The PDK used here is IHP SG13G2 with a modified .lib file: the timing, capacitance and power values were changed, while the .lef, .gds and wire RC files are unchanged. All results below are for the modified .lib, and differ from what the original PDK gives.

File: src/rtl/dmem_pkg.sv
// -----------------------------------------------------------------------------
// dmem_pkg
// Shared definitions for the data-memory arbiter slice: default widths,
// FSM state encoding and requester port indices.
// Configuration macro used by this slice: DMEM_ARB_ROUND_ROBIN_EN
// -----------------------------------------------------------------------------
package dmem_pkg;

    localparam int DM_ADDRESS_DEF = 9;
    localparam int DATA_W_DEF     = 32;

    // Requester indices into req_i / we_i / gnt_o / done_o
    localparam int P_CORE   = 0;
    localparam int P_LOADER = 1;

    typedef enum logic [1:0] {
        S_IDLE   = 2'd0,
        S_ACCESS = 2'd1,
        S_DONE   = 2'd2
    } state_t;

endpackage

File: src/rtl/dmem_arb_pick.sv
// -----------------------------------------------------------------------------
// dmem_arb_pick
// Combinational arbitration decision between the two data-memory requesters.
// Ports:
//   req_i  [1:0] in   request vector (bit 0 = core, bit 1 = loader)
//   prio_i       in   index of the port that wins a contention
//   win_o  [1:0] out  one-hot winner (all-zero when nobody requests)
// -----------------------------------------------------------------------------
module dmem_arb_pick
    import dmem_pkg::*;
(
    input  logic [1:0] req_i,
    input  logic       prio_i,
    output logic [1:0] win_o
);

    always_comb begin
        win_o = req_i;
        if (req_i == 2'b11) begin
            win_o           = 2'b00;
            win_o[P_CORE]   = ~prio_i;
            win_o[P_LOADER] = prio_i;
        end
    end

endmodule

File: src/rtl/dmem_arbiter.sv
// -----------------------------------------------------------------------------
// dmem_arbiter
// Two-requester arbiter in front of a single-port data memory. Each transaction
// runs IDLE -> ACCESS -> DONE -> IDLE; requests are only sampled in IDLE.
// Policy: fixed priority to port 0 by default; define DMEM_ARB_ROUND_ROBIN_EN
// to alternate contended grants with a 1-bit last-grant register.
// Ports:
//   clk, reset            clock, asynchronous active-high reset
//   req_i, we_i [1:0]     per-requester request / write-enable
//   addr0_i, addr1_i      per-requester word address
//   wdata0_i, wdata1_i    per-requester write data
//   gnt_o  [1:0]          one-hot grant, high during ACCESS
//   done_o [1:0]          one-hot completion, high during DONE
//   rdata_o               registered read data, valid with done_o on a read
//   busy_o                high whenever not IDLE
//   MemRead, MemWrite     memory strobes (ACCESS only)
//   a, wd                 memory address / write data
//   rd                    combinational memory read data
// -----------------------------------------------------------------------------
module dmem_arbiter
    import dmem_pkg::*;
#(
    parameter int DM_ADDRESS = DM_ADDRESS_DEF,
    parameter int DATA_W     = DATA_W_DEF
) (
    input  logic                  clk,
    input  logic                  reset,
    input  logic [1:0]            req_i,
    input  logic [1:0]            we_i,
    input  logic [DM_ADDRESS-1:0] addr0_i,
    input  logic [DM_ADDRESS-1:0] addr1_i,
    input  logic [DATA_W-1:0]     wdata0_i,
    input  logic [DATA_W-1:0]     wdata1_i,
    output logic [1:0]            gnt_o,
    output logic [1:0]            done_o,
    output logic [DATA_W-1:0]     rdata_o,
    output logic                  busy_o,
    output logic                  MemRead,
    output logic                  MemWrite,
    output logic [DM_ADDRESS-1:0] a,
    output logic [DATA_W-1:0]     wd,
    input  logic [DATA_W-1:0]     rd
);

    state_t                state_q, state_d;
    logic [1:0]            win_q;
    logic                  we_q;
    logic [DM_ADDRESS-1:0] addr_q;
    logic [DATA_W-1:0]     wdata_q;
    logic [DATA_W-1:0]     rdata_q;

    logic [1:0]            win;
    logic                  win_idx;
    logic                  prio;
    logic                  take;

    // A new transaction is accepted only from IDLE
    assign take    = (state_q == S_IDLE) && (req_i != 2'b00);
    assign win_idx = win[P_LOADER];

`ifdef DMEM_ARB_ROUND_ROBIN_EN
    logic last_q;

    // Contended grant goes to the port that was not granted last. Reset value
    // pretends the loader was last so that port 0 is favoured first.
    assign prio = ~last_q;

    always_ff @(posedge clk or posedge reset) begin
        if (reset) begin
            last_q <= 1'b1;
        end else if (take) begin
            last_q <= win_idx;
        end
    end
`else
    assign prio = 1'b0;
`endif

    dmem_arb_pick u_pick (
        .req_i  (req_i),
        .prio_i (prio),
        .win_o  (win)
    );

    always_ff @(posedge clk or posedge reset) begin
        if (reset) begin
            state_q <= S_IDLE;
        end else begin
            state_q <= state_d;
        end
    end

    // Latch the winner's transaction so the requester is free to change its
    // inputs once granted.
    always_ff @(posedge clk or posedge reset) begin
        if (reset) begin
            win_q   <= 2'b00;
            we_q    <= 1'b0;
            addr_q  <= '0;
            wdata_q <= '0;
            rdata_q <= '0;
        end else begin
            if (take) begin
                win_q   <= win;
                we_q    <= we_i[win_idx];
                addr_q  <= win_idx ? addr1_i  : addr0_i;
                wdata_q <= win_idx ? wdata1_i : wdata0_i;
            end
            if ((state_q == S_ACCESS) && !we_q) begin
                rdata_q <= rd;
            end
        end
    end

    // Strobes decode from the state register, so an asynchronous reset in
    // ACCESS removes MemWrite before the next edge can commit a write.
    always_comb begin
        state_d  = state_q;
        gnt_o    = 2'b00;
        done_o   = 2'b00;
        MemRead  = 1'b0;
        MemWrite = 1'b0;
        case (state_q)
            S_IDLE: begin
                if (take) state_d = S_ACCESS;
            end
            S_ACCESS: begin
                gnt_o    = win_q;
                MemWrite = we_q;
                MemRead  = ~we_q;
                state_d  = S_DONE;
            end
            S_DONE: begin
                done_o  = win_q;
                state_d = S_IDLE;
            end
            default: state_d = S_IDLE;
        endcase
    end

    assign busy_o  = (state_q != S_IDLE);
    assign a       = addr_q;
    assign wd      = wdata_q;
    assign rdata_o = rdata_q;

endmodule
File: config.mk
export PLATFORM = ihp-sg13g2
export DESIGN_NAME = dmem_arbiter
export DESIGN_NICKNAME = d
export VERILOG_FILES = /design/src/rtl/dmem_pkg.sv /design/src/rtl/dmem_arb_pick.sv /design/src/rtl/dmem_arbiter.sv
export SDC_FILE = /design/constraint.sdc
export NUM_CORES = 1
export LEC_CHECK = 0
export ABC_AREA = 0
export BUFFER_PORTS_ARGS = -buffer_cell sg13g2_buf_2
export CORE_MARGIN = 20
export CORE_UTILIZATION = 47
export CTS_CLUSTER_DIAMETER = 50
export CTS_CLUSTER_SIZE = 7
export DETAILED_ROUTE_END_ITERATION = 16
export LIB_FILES = /design/modified/sg13g2_stdcell_typ_1p20V_25C.lib
export PLACE_DENSITY_LB_ADDON = 0.15
export SYNTH_ARGS = -nofsm -noshare
export SYNTH_HDL_FRONTEND = slang
export SYNTH_HIERARCHICAL = 1
export SYNTH_SLANG_ARGS = --single-unit
File: constraint.sdc
create_clock -name clk -period 3 [get_ports clk]
set_input_delay 0.6 -clock clk [delete_from_list [all_inputs] [get_ports clk]]
set_output_delay 0.6 -clock clk [all_outputs]
set_load 0.01 [all_outputs]
File: ihp-sg13g2_excerpts/config.mk
# From ihp-sg13g2/config.mk (excerpt)
# A value set with ?= is a default, which the design's own settings replace.
export DONT_USE_CELLS += \
sg13g2_lgcp_1 \
sg13g2_sighold \
sg13g2_slgcp_1 \
sg13g2_dfrbp_2
export IO_PLACER_V ?= Metal2
export IO_PLACER_H ?= Metal3
export MIN_ROUTING_LAYER    ?= Metal2
export MAX_ROUTING_LAYER    ?= Metal5
File: ihp-sg13g2_excerpts/tech.lef
# From ihp-sg13g2/lef/sg13g2_tech.lef (excerpt)
LAYER Metal1
  TYPE ROUTING ;
  DIRECTION HORIZONTAL ;
  PITCH 0.42 ;
  WIDTH 0.16 ;
END Metal1
LAYER Metal2
  TYPE ROUTING ;
  DIRECTION VERTICAL ;
  PITCH 0.48 ;
  WIDTH 0.20 ;
END Metal2
LAYER Metal3
  TYPE ROUTING ;
  DIRECTION HORIZONTAL ;
  PITCH 0.42 ;
  WIDTH 0.20 ;
END Metal3
LAYER Metal4
  TYPE ROUTING ;
  DIRECTION VERTICAL ;
  PITCH 0.48 ;
  WIDTH 0.20 ;
END Metal4
LAYER Metal5
  TYPE ROUTING ;
  DIRECTION HORIZONTAL ;
  PITCH 0.42 ;
  WIDTH 0.20 ;
END Metal5
# From ihp-sg13g2/lef/sg13g2_stdcell.lef (excerpt)
SITE CoreSite
  CLASS CORE ;
  SIZE 0.48 BY 3.78 ;
END CoreSite
File: ihp-sg13g2_excerpts/setRC.tcl
# From ihp-sg13g2/setRC.tcl (excerpt)
# kohm/um and pF/um, for estimates until the routed wires are extracted.
set_layer_rc -layer Metal2 -resistance 2.53519E-03 -capacitance 1.69121E-04
set_layer_rc -layer Metal3 -resistance 1.54329E-03 -capacitance 1.82832E-04
set_layer_rc -layer Metal4 -resistance 6.31424E-04 -capacitance 1.66454E-04
set_layer_rc -layer Metal5 -resistance 6.84051E-04 -capacitance 8.57431E-05
set_wire_rc -signal -resistance 2.07259E-03 -capacitance 1.73072E-04
set_wire_rc -clock -resistance 2.48603E-03 -capacitance 1.44812E-04
File: ihp-sg13g2_excerpts/modified/cells.lib
/* Modified .lib (not the original IHP SG13G2 values) */
/* Excerpt of the modified library that the flow read. Cells: for some kinds of gate, the type with
   the most instances after synthesis (run 1). Some cells of the worst setup path after layout (run
   1) are included. Delay tables are given for some arcs of that path, cut to the rows and columns
   near its slews and loads. Further tables are examples, with their first few index points only.
   Other cells, attributes and tables are omitted. */
/* /design/modified/sg13g2_stdcell_typ_1p20V_25C.lib (modified) */
library (sg13g2_stdcell_typ_1p20V_25C) {
  delay_model : table_lookup;
  capacitive_load_unit (1,pf);
  leakage_power_unit : "1pW";
  time_unit : "1ns";
  voltage_unit : "1V";
  nom_voltage : 1.2;
  power_lut_template (POWER_7x7ds1) {
    variable_1 : input_transition_time;
    variable_2 : total_output_net_capacitance;
  }
  lu_table_template (TIMING_DELAY_7x7ds1) {
    variable_1 : input_net_transition;
    variable_2 : total_output_net_capacitance;
  }
  power_lut_template (passive_POWER_7x1ds1) {
    variable_1 : input_transition_time;
  }
  cell (sg13g2_a21oi_1) {
    area : 9.072;
    cell_leakage_power : 137.372;
    pin (Y) {
      direction : "output";
      function : "!((A1*A2)+B1)";
      timing () {
        related_pin : "A1";
        timing_sense : negative_unate;
        timing_type : combinational;
        cell_rise (TIMING_DELAY_7x7ds1) {
          index_1 ("0.0186, 0.0966");
          index_2 ("0.001, 0.0234");
          values ( \
            "0.0389355, 0.148323", \
            "0.0602977, 0.175264" \
          );
        }
      }
    }
    pin (A1) {
      direction : "input";
      capacitance : 0.00358656;
      rise_capacitance : 0.00355324;
      fall_capacitance : 0.00361988;
    }
    pin (A2) {
      direction : "input";
      capacitance : 0.00362889;
      rise_capacitance : 0.00368403;
      fall_capacitance : 0.00357376;
    }
    pin (B1) {
      direction : "input";
      capacitance : 0.00342517;
      rise_capacitance : 0.00350907;
      fall_capacitance : 0.00334127;
    }
  }
  cell (sg13g2_and2_1) {
    area : 9.072;
    cell_leakage_power : 169.26;
    pin (X) {
      direction : "output";
      function : "(A*B)";
      timing () {
        related_pin : "A";
        timing_sense : positive_unate;
        timing_type : combinational;
        cell_rise (TIMING_DELAY_7x7ds1) {
          index_1 ("0.0186, 0.0966");
          index_2 ("0.001, 0.0234");
          values ( \
            "0.0676235, 0.137784", \
            "0.100457, 0.17161" \
          );
        }
      }
    }
    pin (A) {
      direction : "input";
      capacitance : 0.00279682;
      rise_capacitance : 0.00279881;
      fall_capacitance : 0.00279481;
    }
    pin (B) {
      direction : "input";
      capacitance : 0.00278973;
      rise_capacitance : 0.00284845;
      fall_capacitance : 0.00273101;
    }
  }
  cell (sg13g2_buf_16) {
    area : 45.36;
    cell_leakage_power : 1343.83;
    pin (X) {
      direction : "output";
      function : "A";
      internal_power () {
        related_pin : "A";
        rise_power (POWER_7x7ds1) {
          index_1 ("0.0186, 0.0966, 0.174");
          index_2 ("0.001, 0.3744");
          values ( \
            "0.0849671, 0.0945543", \
            "0.083631, 0.0902854", \
            "0.084992, 0.088827" \
          );
        }
      }
    }
    pin (A) {
      direction : "input";
      capacitance : 0.0250634;
      rise_capacitance : 0.0254836;
      fall_capacitance : 0.0246431;
    }
  }
  cell (sg13g2_buf_2) {
    area : 9.072;
    pin (X) {
      direction : "output";
      function : "A";
      timing () {
        related_pin : "A";
        timing_sense : positive_unate;
        timing_type : combinational;
        cell_rise (TIMING_DELAY_7x7ds1) {
          index_1 ("0.0966, 0.174");
          index_2 ("0.001, 0.0468");
          values ( \
            "0.10847, 0.191079", \
            "0.13657, 0.220898" \
          );
        }
      }
    }
    pin (A) {
      direction : "input";
      capacitance : 0.00385031;
      rise_capacitance : 0.00391461;
      fall_capacitance : 0.00378601;
    }
  }
  cell (sg13g2_dfrbpq_1) {
    area : 48.9888;
    cell_leakage_power : 556.462;
    pin (Q) {
      direction : "output";
      function : "IQ";
      timing () {
        related_pin : "CLK";
        timing_sense : non_unate;
        timing_type : rising_edge;
        cell_rise (TIMING_DELAY_7x7ds1) {
          index_1 ("0.0186, 0.0966, 0.174");
          index_2 ("0.001, 0.0234");
          values ( \
            "0.131302, 0.186107", \
            "0.162862, 0.21815", \
            "0.184424, 0.23961" \
          );
        }
      }
    }
    pin (CLK) {
      direction : "input";
      capacitance : 0.00351749;
      rise_capacitance : 0.00377107;
      fall_capacitance : 0.00322165;
      internal_power () {
        rise_power (passive_POWER_7x1ds1) {
          index_1 ("0.0186, 0.0966, 0.174");
          values ( \
            "0.0122619, 0.0118332, 0.0118625" \
          );
        }
      }
    }
    pin (D) {
      direction : "input";
      capacitance : 0.00180292;
      rise_capacitance : 0.0017901;
      fall_capacitance : 0.00181574;
    }
    pin (RESET_B) {
      direction : "input";
      capacitance : 0.00646006;
      rise_capacitance : 0.00647267;
      fall_capacitance : 0.00644954;
    }
    ff (IQ,IQN) {
      clear : "RESET_B'";
      clocked_on : "CLK";
      next_state : "D";
    }
  }
  cell (sg13g2_inv_1) {
    area : 5.4432;
    cell_leakage_power : 62.3732;
    pin (Y) {
      direction : "output";
      function : "!(A)";
      timing () {
        related_pin : "A";
        timing_sense : negative_unate;
        timing_type : combinational;
        cell_rise (TIMING_DELAY_7x7ds1) {
          index_1 ("0.0186, 0.0966, 0.174");
          index_2 ("0.001, 0.0234");
          values ( \
            "0.0242663, 0.100178", \
            "0.0470034, 0.150307", \
            "0.058362, 0.190015" \
          );
        }
      }
    }
    pin (A) {
      direction : "input";
      capacitance : 0.00306817;
      rise_capacitance : 0.00312354;
      fall_capacitance : 0.00301281;
    }
  }
  cell (sg13g2_mux2_1) {
    area : 18.144;
    cell_leakage_power : 172.437;
    pin (X) {
      direction : "output";
      function : "(!S*A0)+(S*A1)";
      timing () {
        related_pin : "A0";
        timing_sense : positive_unate;
        timing_type : combinational;
        cell_rise (TIMING_DELAY_7x7ds1) {
          index_1 ("0.0186, 0.0966, 0.174");
          index_2 ("0.001, 0.0234");
          values ( \
            "0.0668757, 0.126655", \
            "0.0969375, 0.156998", \
            "0.117394, 0.178211" \
          );
        }
      }
      internal_power () {
        related_pin : "S";
        rise_power (POWER_7x7ds1) {
          index_1 ("0.0186, 0.0966, 0.174");
          index_2 ("0.001, 0.0234");
          values ( \
            "0.0112552, 0.0117271", \
            "0.0111419, 0.0115899", \
            "0.0111032, 0.0114635" \
          );
        }
      }
    }
    pin (A0) {
      direction : "input";
      capacitance : 0.0035313;
      rise_capacitance : 0.00358522;
      fall_capacitance : 0.00347736;
    }
    pin (A1) {
      direction : "input";
      capacitance : 0.00366345;
      rise_capacitance : 0.00371716;
      fall_capacitance : 0.00360975;
    }
    pin (S) {
      direction : "input";
      capacitance : 0.00641389;
      rise_capacitance : 0.00647267;
      fall_capacitance : 0.00635512;
    }
  }
  cell (sg13g2_nand2b_1) {
    area : 9.072;
    cell_leakage_power : 113.184;
    pin (Y) {
      direction : "output";
      function : "!(!A_N*B)";
      timing () {
        related_pin : "A_N";
        timing_sense : positive_unate;
        timing_type : combinational;
        cell_rise (TIMING_DELAY_7x7ds1) {
          index_1 ("0.0186, 0.0966, 0.174");
          index_2 ("0.001, 0.0234, 0.039");
          values ( \
            "0.0531317, 0.119914, 0.164306", \
            "0.0871499, 0.154515, 0.199097", \
            "0.108605, 0.176585, 0.221097" \
          );
        }
      }
    }
    pin (A_N) {
      direction : "input";
      capacitance : 0.00230945;
      rise_capacitance : 0.00234026;
      fall_capacitance : 0.00227863;
    }
    pin (B) {
      direction : "input";
      capacitance : 0.00311613;
      rise_capacitance : 0.00323802;
      fall_capacitance : 0.00299425;
    }
  }
  cell (sg13g2_nor2b_2) {
    area : 12.7008;
    cell_leakage_power : 273.789;
    pin (Y) {
      direction : "output";
      function : "!(A+!B_N)";
      timing () {
        related_pin : "B_N";
        timing_sense : positive_unate;
        timing_type : combinational;
        cell_rise (TIMING_DELAY_7x7ds1) {
          index_1 ("0.0186, 0.0966");
          index_2 ("0.001, 0.0468");
          values ( \
            "0.0628458, 0.171186", \
            "0.0932672, 0.201702" \
          );
        }
      }
    }
    pin (A) {
      direction : "input";
      capacitance : 0.00856419;
      rise_capacitance : 0.00880025;
      fall_capacitance : 0.00832815;
    }
    pin (B_N) {
      direction : "input";
      capacitance : 0.00404751;
      rise_capacitance : 0.00411478;
      fall_capacitance : 0.00398024;
    }
  }
  cell (sg13g2_or2_2) {
    area : 10.8864;
    cell_leakage_power : 110.959;
    pin (X) {
      direction : "output";
      function : "(A+B)";
      timing () {
        related_pin : "A";
        timing_sense : positive_unate;
        timing_type : combinational;
        cell_rise (TIMING_DELAY_7x7ds1) {
          index_1 ("0.0186, 0.0966");
          index_2 ("0.001, 0.0468, 0.078");
          values ( \
            "0.0572566, 0.118841, 0.156383", \
            "0.0929849, 0.15523, 0.192758" \
          );
        }
      }
    }
    pin (A) {
      direction : "input";
      capacitance : 0.00358589;
      rise_capacitance : 0.00356878;
      fall_capacitance : 0.00360302;
    }
    pin (B) {
      direction : "input";
      capacitance : 0.0033341;
      rise_capacitance : 0.0034106;
      fall_capacitance : 0.00325758;
    }
  }
  cell (sg13g2_tielo) {
    area : 7.2576;
    cell_leakage_power : 59.005;
    pin (L_LO) {
      direction : "output";
      function : "0";
    }
  }
}
# results with the modified .lib
; ---- Cells and area after synthesis (run 1), for the excerpt's cell types
[synth_cells_by_type]
columns = lib_cell, count, area_um2
row1 = mux2_1, 115, 2086.6
row2 = dfrbpq_1, 78, 3821.1
row3 = buf_16, 7, 317.5
row4 = and2_1, 6, 54.4
row5 = buf_2, 3, 27.2
row6 = nor2b_2, 2, 25.4
row7 = inv_1, 2, 10.9
row8 = or2_2, 1, 10.9
row9 = a21oi_1, 1, 9.1
row10 = nand2b_1, 1, 9.1
row11 = tielo, 1, 7.3
row12 = types not in the excerpt (6), 10, 163.3
row13 = total, 227, 6542.7

; ---- Cell delays on the worst setup path of the routed design (run 1)
; Loads are pin plus wire capacitance. Wire resistance can move a delay away from a plain table lookup.
[layout_launch]
path_kind = flip-flop to output port
launch_clk_at_ns = 0.4644
[layout_path_arcs]
columns = lib_cell, arc, edge_in_out, wire_delay_in_ns, input_slew_ns, output_load_pF, cell_delay_ns
row1 = dfrbpq_1, CLK to Q, rise to rise, 0.0000, 0.0456, 0.0156, 0.1781
row2 = nor2b_2, B_N to Y, rise to rise, 0.0002, 0.0602, 0.0209, 0.1260
row3 = nor2b_2, B_N to Y, rise to rise, 0.0002, 0.0832, 0.0405, 0.1814
row4 = buf_2, A to X, rise to rise, 0.0004, 0.1461, 0.0131, 0.1485
[layout_path_end]
arrival_ns = 1.0993
required_time_ns = 2.4000
setup_slack_ns = 1.3007

# results with the modified .lib
==> results.sh, run 1 <==
export IMPL_clockPowerShare=0.167
export IMPL_slew_headroom=0.869
export IMPL_ys_seq_area_frac=0.584
export IMPL_cts_resized=0
export IMPL_ctsHoldBuffers=0
export IMPL_fmaxAchievable_mhz=588
export IMPL_setup_tns_ps=0
export IMPL_num_io_pins=200
export IMPL_grt_overflow_total=0
export IMPL_metal4_length_um=57
export IMPL_drt_wl_total_mm=14.7
export IMPL_rows=30
export IMPL_dp_hpwl_mm=12.4
export IMPL_p_seq_frac=0.527
export IMPL_cp_max_fo=6
export IMPL_power_uw=4860
export IMPL_synth_area_sq_mm=0.00654
export IMPL_die_area_sq_mm=0.0250
export IMPL_fin_skew_ps=3.10
export IMPL_cts_tree="done"
export IMPL_routabilityCongestion=0.593
export IMPL_clk_pin_slew_ps=50
export IMPL_grt_pass1_wl_mm=21.3
export IMPL_antenna_found_initial=0
export IMPL_syn2layout_area_growth_pct=30.9
export IMPL_die_height_um=158
export IMPL_min_to="state_q[1]"
export IMPL_cts_root_buffer="buf_4"
export IMPL_drtIter0Drc=88
export IMPL_power_density_mw_per_mm2=568
export IMPL_ys_ff_latch=78
export IMPL_metal2_length_mm=7.92
export IMPL_avgViaCountPerCell=5.27
export IMPL_drt_pass1_iterations=4
export IMPL_crit_type="register to output pin"
export IMPL_ant_nets=0
export IMPL_end_kind="output pin"
export IMPL_syn_avg_cell_area_sq_um=28.8
export IMPL_min_period_ps=1700
export IMPL_postSynthCellCount=227
export IMPL_comb_power_share=0.306
export IMPL_yosysUniqueCellTypes=17
export IMPL_place_port_buffers=199
export IMPL_diodes=0
export IMPL_clock_sinks=78
export IMPL_rrSetupSlack_ps=1550
export IMPL_core_area_sq_mm=0.0133
export IMPL_swShare=0.223
export IMPL_cts_htree_levels=4
export IMPL_grt_use_total=0.0808
export IMPL_period_share=0.566
export IMPL_rsz0062_at_grt="false"
export IMPL_grt_max_degree=17
export IMPL_initial_utilization=0.491
export IMPL_post_drt_wl_per_cell_um=31.9
export IMPL_cts_buffers=17
export IMPL_slew_violations=0
export IMPL_finalSetupViolCount=0
export IMPL_drv_fanout=1
export IMPL_hold_start="state_q[1]"
export IMPL_grt_pass1_vias=2840
export IMPL_violations="fanout limit"
export IMPL_nNetsFinal=582
export IMPL_dr_wl_metal3_mm=6.74
export IMPL_cp_data_arrival_time_ps=1100
export IMPL_clock_path_buffers=2
export IMPL_r2r_worst_path_cells=5
export IMPL_p_sw_uw=1080
export IMPL_outcome="complete, but fails checks"
export IMPL_cts_setup_buffers=0
export IMPL_min_path_type="register to register"
export IMPL_drive_above_1_share=0.489
export IMPL_die_w_um=158
export IMPL_ir_drop_mv=5.61
export IMPL_drc_errors=0
export IMPL_intPower_uw=3780
export IMPL_start_kind="register"
export IMPL_vias=2436
export IMPL_crit_required_ps=2400
export IMPL_hold_viol_final=0
export IMPL_clkLatencyLatePin_ps=470
export IMPL_cap_violations=0
export IMPL_worstMarginPinSlew_ps=327
export IMPL_nWellTaps=0
export IMPL_r2r_end="rdata_o[14]"
export IMPL_p_leak_uw=0.363
export IMPL_worstReg2RegStart="state_q[0]"
export IMPL_ys_warnings_count=4
export IMPL_hold_depth=1
-- how the worst max path moves through the flow --
| stage | startpoint | endpoint | slack [ps] | depth (start not counted) |
|---|---|---|---|---|
| finish | state_q[0] | MemRead | 1300 | 3 |
| detailed placement | req_i[0] | wd[10] | 1110 | 7 |
| global route | state_q[0] | MemRead | 1210 | 3 |
| CTS | state_q[0] | MemRead | 1270 | 3 |
| global placement | req_i[0] | a[5] | 1140 | 7 |
| floorplan | reset | a[0] | 280 | 1 |
-- synthesized netlist by cell type, drive strengths merged --
cell type  count  area, sq um
a21oi          1         9.07
and2           6         54.4
buf           14          421
dfrbpq        78         3820
inv            2         10.9
mux2         118         2150
nand2b         1         9.07
nor2           2         18.1
nor2b          3         34.5
or2            1         10.9
tielo          1         7.26
-- metal layers --
metal   vias up  share of wire  GRT usage
Metal5        -              0          0
Metal1     1337              -          -
Metal4        0         0.0039          0
Metal2     1089           0.54      0.202
Metal3       10           0.46      0.129
-- worst max-delay path: stages, from the launching register on --
cell and delay [ps]:
dfrbpq_1 180, nor2b_2 130, nor2b_2 180, buf_2 150
-- cells in the final DEF (no fill, tap or decap), types with 2 or more instances in the layout --
cell type	Yosys	final
mux2_1	115	115
tielo	1	2
mux2_2	3	3
buf_1	0	29
nor2b_2	2	2
buf_8	2	16
and2_1	6	6
buf_2	3	202
dfrbpq_1	78	78
inv_1	2	2
-- layout make-up --
| type | count | area [sq um] |
|---|---|---|
| inverters | 2 | 10.9 |
| repair buffers | 229 | 2020 |
| tie cells | 2 | 14.5 |
| clock buffers | 19 | 410 |
| flip-flops and latches | 78 | 3820 |
| fillers | 655 | 4770 |
| multi-input cells | 132 | 2280 |
-- through the flow --
stage / hold slack (ps) / setup WS, ps / util / std cells / cell area, sq um
after floorplan: 235 / 276 / - / 228 / 6550
after global placement: 253 / 1140 / 0.611 / 443 / 8150
after detailed placement: 259 / 1110 / 0.611 / 443 / 8150
after CTS: 270 / 1270 / 0.642 / 462 / 8560
after global routing: 279 / 1210 / 0.642 / 462 / 8560
final: 266 / 1300 / 0.642 / 462 / 8560
-- power by group through the flow --
stage / logic, uW / clock network (uW) / registers, uW
6_report: 1490 / 812 / 2560
5_1_grt: 1600 / 865 / 2610
4_1_cts: 1520 / 825 / 2570
3_5_place_dp: 1510 / 0 / 2580
3_3_place_gp: 1500 / 0 / 2580
2_1_floorplan: 989 / 0 / 2640
-- sequential cells by signal, indices dropped and copies added, names as in the netlist --
| name | count |
|---|---|
| a | 9 |
| wd | 32 |
| we_q | 1 |
| rdata_o | 32 |
| win_q | 2 |
| state_q | 2 |
-- cell families after synthesis --
kind of cell | count (synthesis) | synth area share
DFF | 78 | 0.584
muxes | 118 | 0.328
AOI/OAI and AO/OA | 1 | 0.00139
and+or+nand+nor | 13 | 0.0194
other | 1 | 0.00111
buffers and inverters | 16 | 0.0660
Note: power is estimated with default switching activity, not from simulation.
==> inputs of run 2 (changes only) <==
Clock period 3 ns to 1.6 ns, I/O delays scaled along.
# results with the modified .lib
==> run 2 against run 1 <==
- the run still ends with fanout limit unresolved
- critical endpoint unchanged
- wire length is 2.1% higher
- worst setup slack worse by 1200 ps
- first-iteration DRC count is 25% lower
==> results.sh, run 2 (synthesized netlist as in run 1, its figures left out) <==
export IMPL_clock_sinks=78
export IMPL_fin_skew_ps=12.6
export IMPL_end_kind="output pin"
export IMPL_num_fill_cells=605
export IMPL_initial_utilization=0.491
export IMPL_diodes=0
export IMPL_cts_root_buffer="buf_4"
export IMPL_outcome="complete, but fails checks"
export IMPL_fin_cells=486
export IMPL_rsz0062_at_grt="false"
export IMPL_drc_errors=0
export IMPL_hold_slack_ps=31.8
export IMPL_p_leak_uw=0.351
export IMPL_ir_drop_mv=11.5
export IMPL_drt_wl_total_mm=15.0
export IMPL_finalSetupViolCount=0
export IMPL_vias=2545
export IMPL_die_area_sq_mm=0.0250
export IMPL_min_period_ps=1460
export IMPL_die_height_um=158
export IMPL_drtIter0Drc=66
export IMPL_cp_max_fo=8
export IMPL_cap_violations=0
export IMPL_fmaxAchievable_mhz=683
export IMPL_period_share=0.915
export IMPL_ant_nets=0
export IMPL_grt_max_degree=17
export IMPL_hold_viol_final=0
export IMPL_mostFrequentLayoutCells="210 x buf_2, 115 x mux2_1, 78 x dfrbpq_1"
export IMPL_slew_violations=0
export IMPL_ctsHoldBuffers=0
export IMPL_cts_setup_buffers=0
export IMPL_post_drt_wl_per_cell_um=30.9
export IMPL_dp_cells=449
export IMPL_cp_data_arrival_time_ps=1140
export IMPL_drv_fanout=1
export IMPL_violations="fanout limit"
export IMPL_dp_hpwl_mm=12.4
export IMPL_start_kind="register"
export IMPL_cts_htree_levels=4
export IMPL_drt_pass1_iterations=4
export IMPL_core_area_sq_mm=0.0133
export IMPL_r2r_worst_path_cells=4
export IMPL_cts_buffers=17
export IMPL_clk_pin_slew_ps=50
export IMPL_worstMarginPinSlew_ps=331
export IMPL_placed_cell_area_sq_mm=0.00824
export IMPL_final_util=0.671
export IMPL_crit_type="register to output pin"
export IMPL_nNetsFinal=606
export IMPL_clock_path_buffers=2
export IMPL_fin_area_sq_mm=0.00895
export IMPL_rows=30
export IMPL_cts_resized=0
export IMPL_slew_headroom=0.868
export IMPL_grt_pass1_wl_mm=20.6
export IMPL_nWellTaps=0
export IMPL_die_w_um=158
export IMPL_cts_tree="done"
export IMPL_grt_pass1_vias=2807
export IMPL_avgViaCountPerCell=5.24
export IMPL_min_path_type="input pin to register"
export IMPL_setup_tns_ps=0
export IMPL_num_io_pins=200
export IMPL_power_density_mw_per_mm2=1020
export IMPL_clkLatencyLatePin_ps=470
export IMPL_crit_required_ps=1280
export IMPL_hold_depth=2
export IMPL_mostFrequentLayoutCell="buf_2"
export IMPL_antenna_found_initial=0
export IMPL_grt_overflow_total=0
export IMPL_place_port_buffers=199
export IMPL_drive_above_1_share=0.490
export IMPL_grt_use_total=0.0789
export IMPL_routabilityCongestion=0.580
export IMPL_syn2layout_area_growth_pct=36.8
[run 2: changes by cell type in the layout (fill, tap and decap cells not counted), sizes merged]
cell / previous run / this run
dlygate4sd3: 0 / 18
buf: 248 / 254
[run 2: final cells by class]
cell class	count	area (sq um)	share of cell area
flip-flops and latches	78	3820	0.427
repair buffers	253	2410	0.269
multi-input cells	132	2280	0.255
clock buffers	19	410	0.0458
tie cells	2	14.5	0.00162
inverters	2	12.7	0.00142
[run 2: final timing paths]
path	start	to	slack, ps
min reg2reg	state_q[1]	state_q[1]	270
min	rd[23]	rdata_o[23]	30
max reg2reg	state_q[0]	rdata_o[4]	480
min in group asynchronous	reset	rdata_o[25]	150
max in group asynchronous	reset	wd[6]	960
max	state_q[0]	MemRead	140
[run 2: report_power, final]
part | internal (uW) | total, uW | switching [uW]
Sequential | 4420 | 4810 | 386
Combinational | 1780 | 2850 | 1060
Clock | 924 | 1510 | 590
[run 2: worst max-delay path, cell delays in order, from the launching register on]
cell      delay [ps]
dfrbpq_1         170
nor2b_2          120
nor2b_2          210
buf_2            170
[run 2: per-layer routing]
layer / share of wire / up-vias / GRT usage / wire, um
Metal2: 0.57 / 1144 / 0.203 / 8630
Metal5: 0.0023 / - / 0 / 35
Metal1: - / 1387 / - / -
Metal3: 0.42 / 11 / 0.122 / 6320
Metal4: 0.0027 / 3 / 0 / 40
[run 2: metrics by stage]
step / setup slack [ps] / power [uW]
2_1_floorplan: 109 / 6800
3_3_place_gp: 317 / 7660
3_5_place_dp: 296 / 7700
4_1_cts: 82.5 / 9210
5_1_grt: 40.7 / 9550
6_report: 136 / 9170
==> inputs of run 3 (changes only) <==
Settings changed: CORE_UTILIZATION 47 to 40.
# results with the modified .lib
==> run 3 against run 2 <==
- the flow still finishes with violations (fanout limit)
- sequential power about the same
- clock power about the same
- sequential share of layout area increased by 0.52 points
- critical path type unchanged
- largest power group unchanged
==> results.sh, run 3 (synthesized netlist as in run 1, its figures left out) <==
export IMPL_dp_cells=450
export IMPL_mostFrequentLayoutCells="205 x buf_2, 115 x mux2_1, 78 x dfrbpq_1"
export IMPL_fmaxAchievable_mhz=693
export IMPL_setup_tns_ps=0
export IMPL_ir_drop_mv=10.0
export IMPL_num_io_pins=200
export IMPL_violations="fanout limit"
export IMPL_fin_skew_ps=5.19
export IMPL_die_area_sq_mm=0.0282
export IMPL_grt_overflow_total=0
export IMPL_hold_viol_final=0
export IMPL_num_fill_cells=838
export IMPL_dp_hpwl_mm=12.4
export IMPL_routabilityCongestion=0.591
export IMPL_cp_max_fo=8
export IMPL_clock_path_buffers=2
export IMPL_vias=2509
export IMPL_clkLatencyLatePin_ps=460
export IMPL_grt_max_degree=17
export IMPL_rows=33
export IMPL_rsz0062_at_grt="false"
export IMPL_clk_pin_slew_ps=40
export IMPL_hold_start="rd[31]"
export IMPL_die_w_um=168
export IMPL_period_share=0.902
export IMPL_crit_type="register to output pin"
export IMPL_mostFrequentLayoutCell="buf_2"
export IMPL_metal2_length_mm=7.59
export IMPL_end_kind="output pin"
export IMPL_metal4_length_um=236
export IMPL_nWellTaps=0
export IMPL_ant_nets=0
export IMPL_slew_headroom=0.874
export IMPL_worstMarginPinSlew_ps=316
export IMPL_hold_slack_ps=38.1
export IMPL_drive_above_1_share=0.495
export IMPL_final_util=0.555
export IMPL_worstReg2RegStart="state_q[0]"
export IMPL_p_leak_uw=0.516
export IMPL_cp_data_arrival_time_ps=1120
export IMPL_drt_pass1_iterations=6
export IMPL_min_path_type="input pin to register"
export IMPL_drtIter0Drc=136
export IMPL_finalSetupViolCount=0
export IMPL_power_density_mw_per_mm2=1040
export IMPL_clock_sinks=78
export IMPL_syn2layout_area_growth_pct=35.1
export IMPL_rrSetupSlack_ps=460
export IMPL_r2r_worst_path_cells=5
export IMPL_fin_cells=477
export IMPL_crit_required_ps=1280
export IMPL_avgViaCountPerCell=5.26
export IMPL_timing_final_ws_setup_ps=156
export IMPL_place_port_buffers=199
export IMPL_cts_root_buffer="buf_4"
export IMPL_grt_pass1_wl_mm=21.5
export IMPL_cts_buffers=17
export IMPL_cts_resized=0
export IMPL_dr_wl_metal3_mm=7.00
export IMPL_cts_tree="done"
export IMPL_drt_wl_total_mm=14.8
export IMPL_initial_utilization=0.411
export IMPL_cts_htree_levels=4
export IMPL_post_drt_wl_per_cell_um=31.1
export IMPL_diodes=0
export IMPL_min_to="rdata_o[31]"
export IMPL_slew_violations=0
export IMPL_pre_cts_ws_ps=236
export IMPL_hold_depth=2
export IMPL_die_height_um=168
export IMPL_antenna_found_initial=0
export IMPL_min_period_ps=1440
export IMPL_nNetsFinal=597
export IMPL_drc_errors=0
export IMPL_core_area_sq_mm=0.0159
export IMPL_grt_use_total=0.0711
export IMPL_start_kind="register"
export IMPL_drv_fanout=1
export IMPL_grt_pass1_vias=2976
export IMPL_r2r_end="rdata_o[30]"
export IMPL_outcome="complete, but fails checks"
export IMPL_cap_violations=0
[run 3: timing repair]
| action | CTS | global route |
|---|---|---|
| hold endpoints to repair | 0 | 8 |
| setup buffers | 0 | 0 |
| hold buffers | 0 | 8 |
| setup endpoints to repair | 0 | 0 |
[run 3: through the flow]
step,cell area (sq um),total power [uW]
floorplan,6550,6800
global placement,8290,7710
detailed placement,8300,7740
CTS,8710,9270
global route,8840,9590
finish,8840,9170
[run 3: how the worst max path moves through the flow]
stage / from / to / slack, ps / cells after the start
3_5_place_dp: req_i[0] / wd[23] / 240 / 6
4_1_cts: state_q[0] / MemRead / 120 / 3
3_3_place_gp: req_i[0] / wd[27] / 270 / 6
6_report: state_q[0] / MemRead / 160 / 3
2_1_floorplan: reset / a[0] / 110 / 1
5_1_grt: state_q[0] / MemRead / 60 / 3
[run 3: area by class of cell]
cell class / instances / area [sq um] / share of cell area
sequential: 78 / 3820 / 0.432
timing repair buffer: 244 / 2300 / 0.260
multi-input combinational: 132 / 2280 / 0.258
clock buffer: 19 / 410 / 0.0464
tie: 2 / 14.5 / 0.00164
inverter: 2 / 12.7 / 0.00144
[run 3: report_power, final]
part	switching, uW	internal (uW)
registers	374	4420
logic	1060	1800
clock network	594	922
total	2030	7140
[run 3: critical path, cell delays in order (launching register included)]
cell      delay, ps
dfrbpq_1        170
nor2b_2         120
nor2b_2         210
buf_2           160
[run 3: metal layers]
layer | track usage | up-vias | share of wire
Metal5 | 0 | - | 0
Metal2 | 0.166 | 1119 | 0.51
Metal4 | 0 | 0 | 0.016
Metal3 | 0.123 | 19 | 0.47
Metal1 | - | 1371 | -
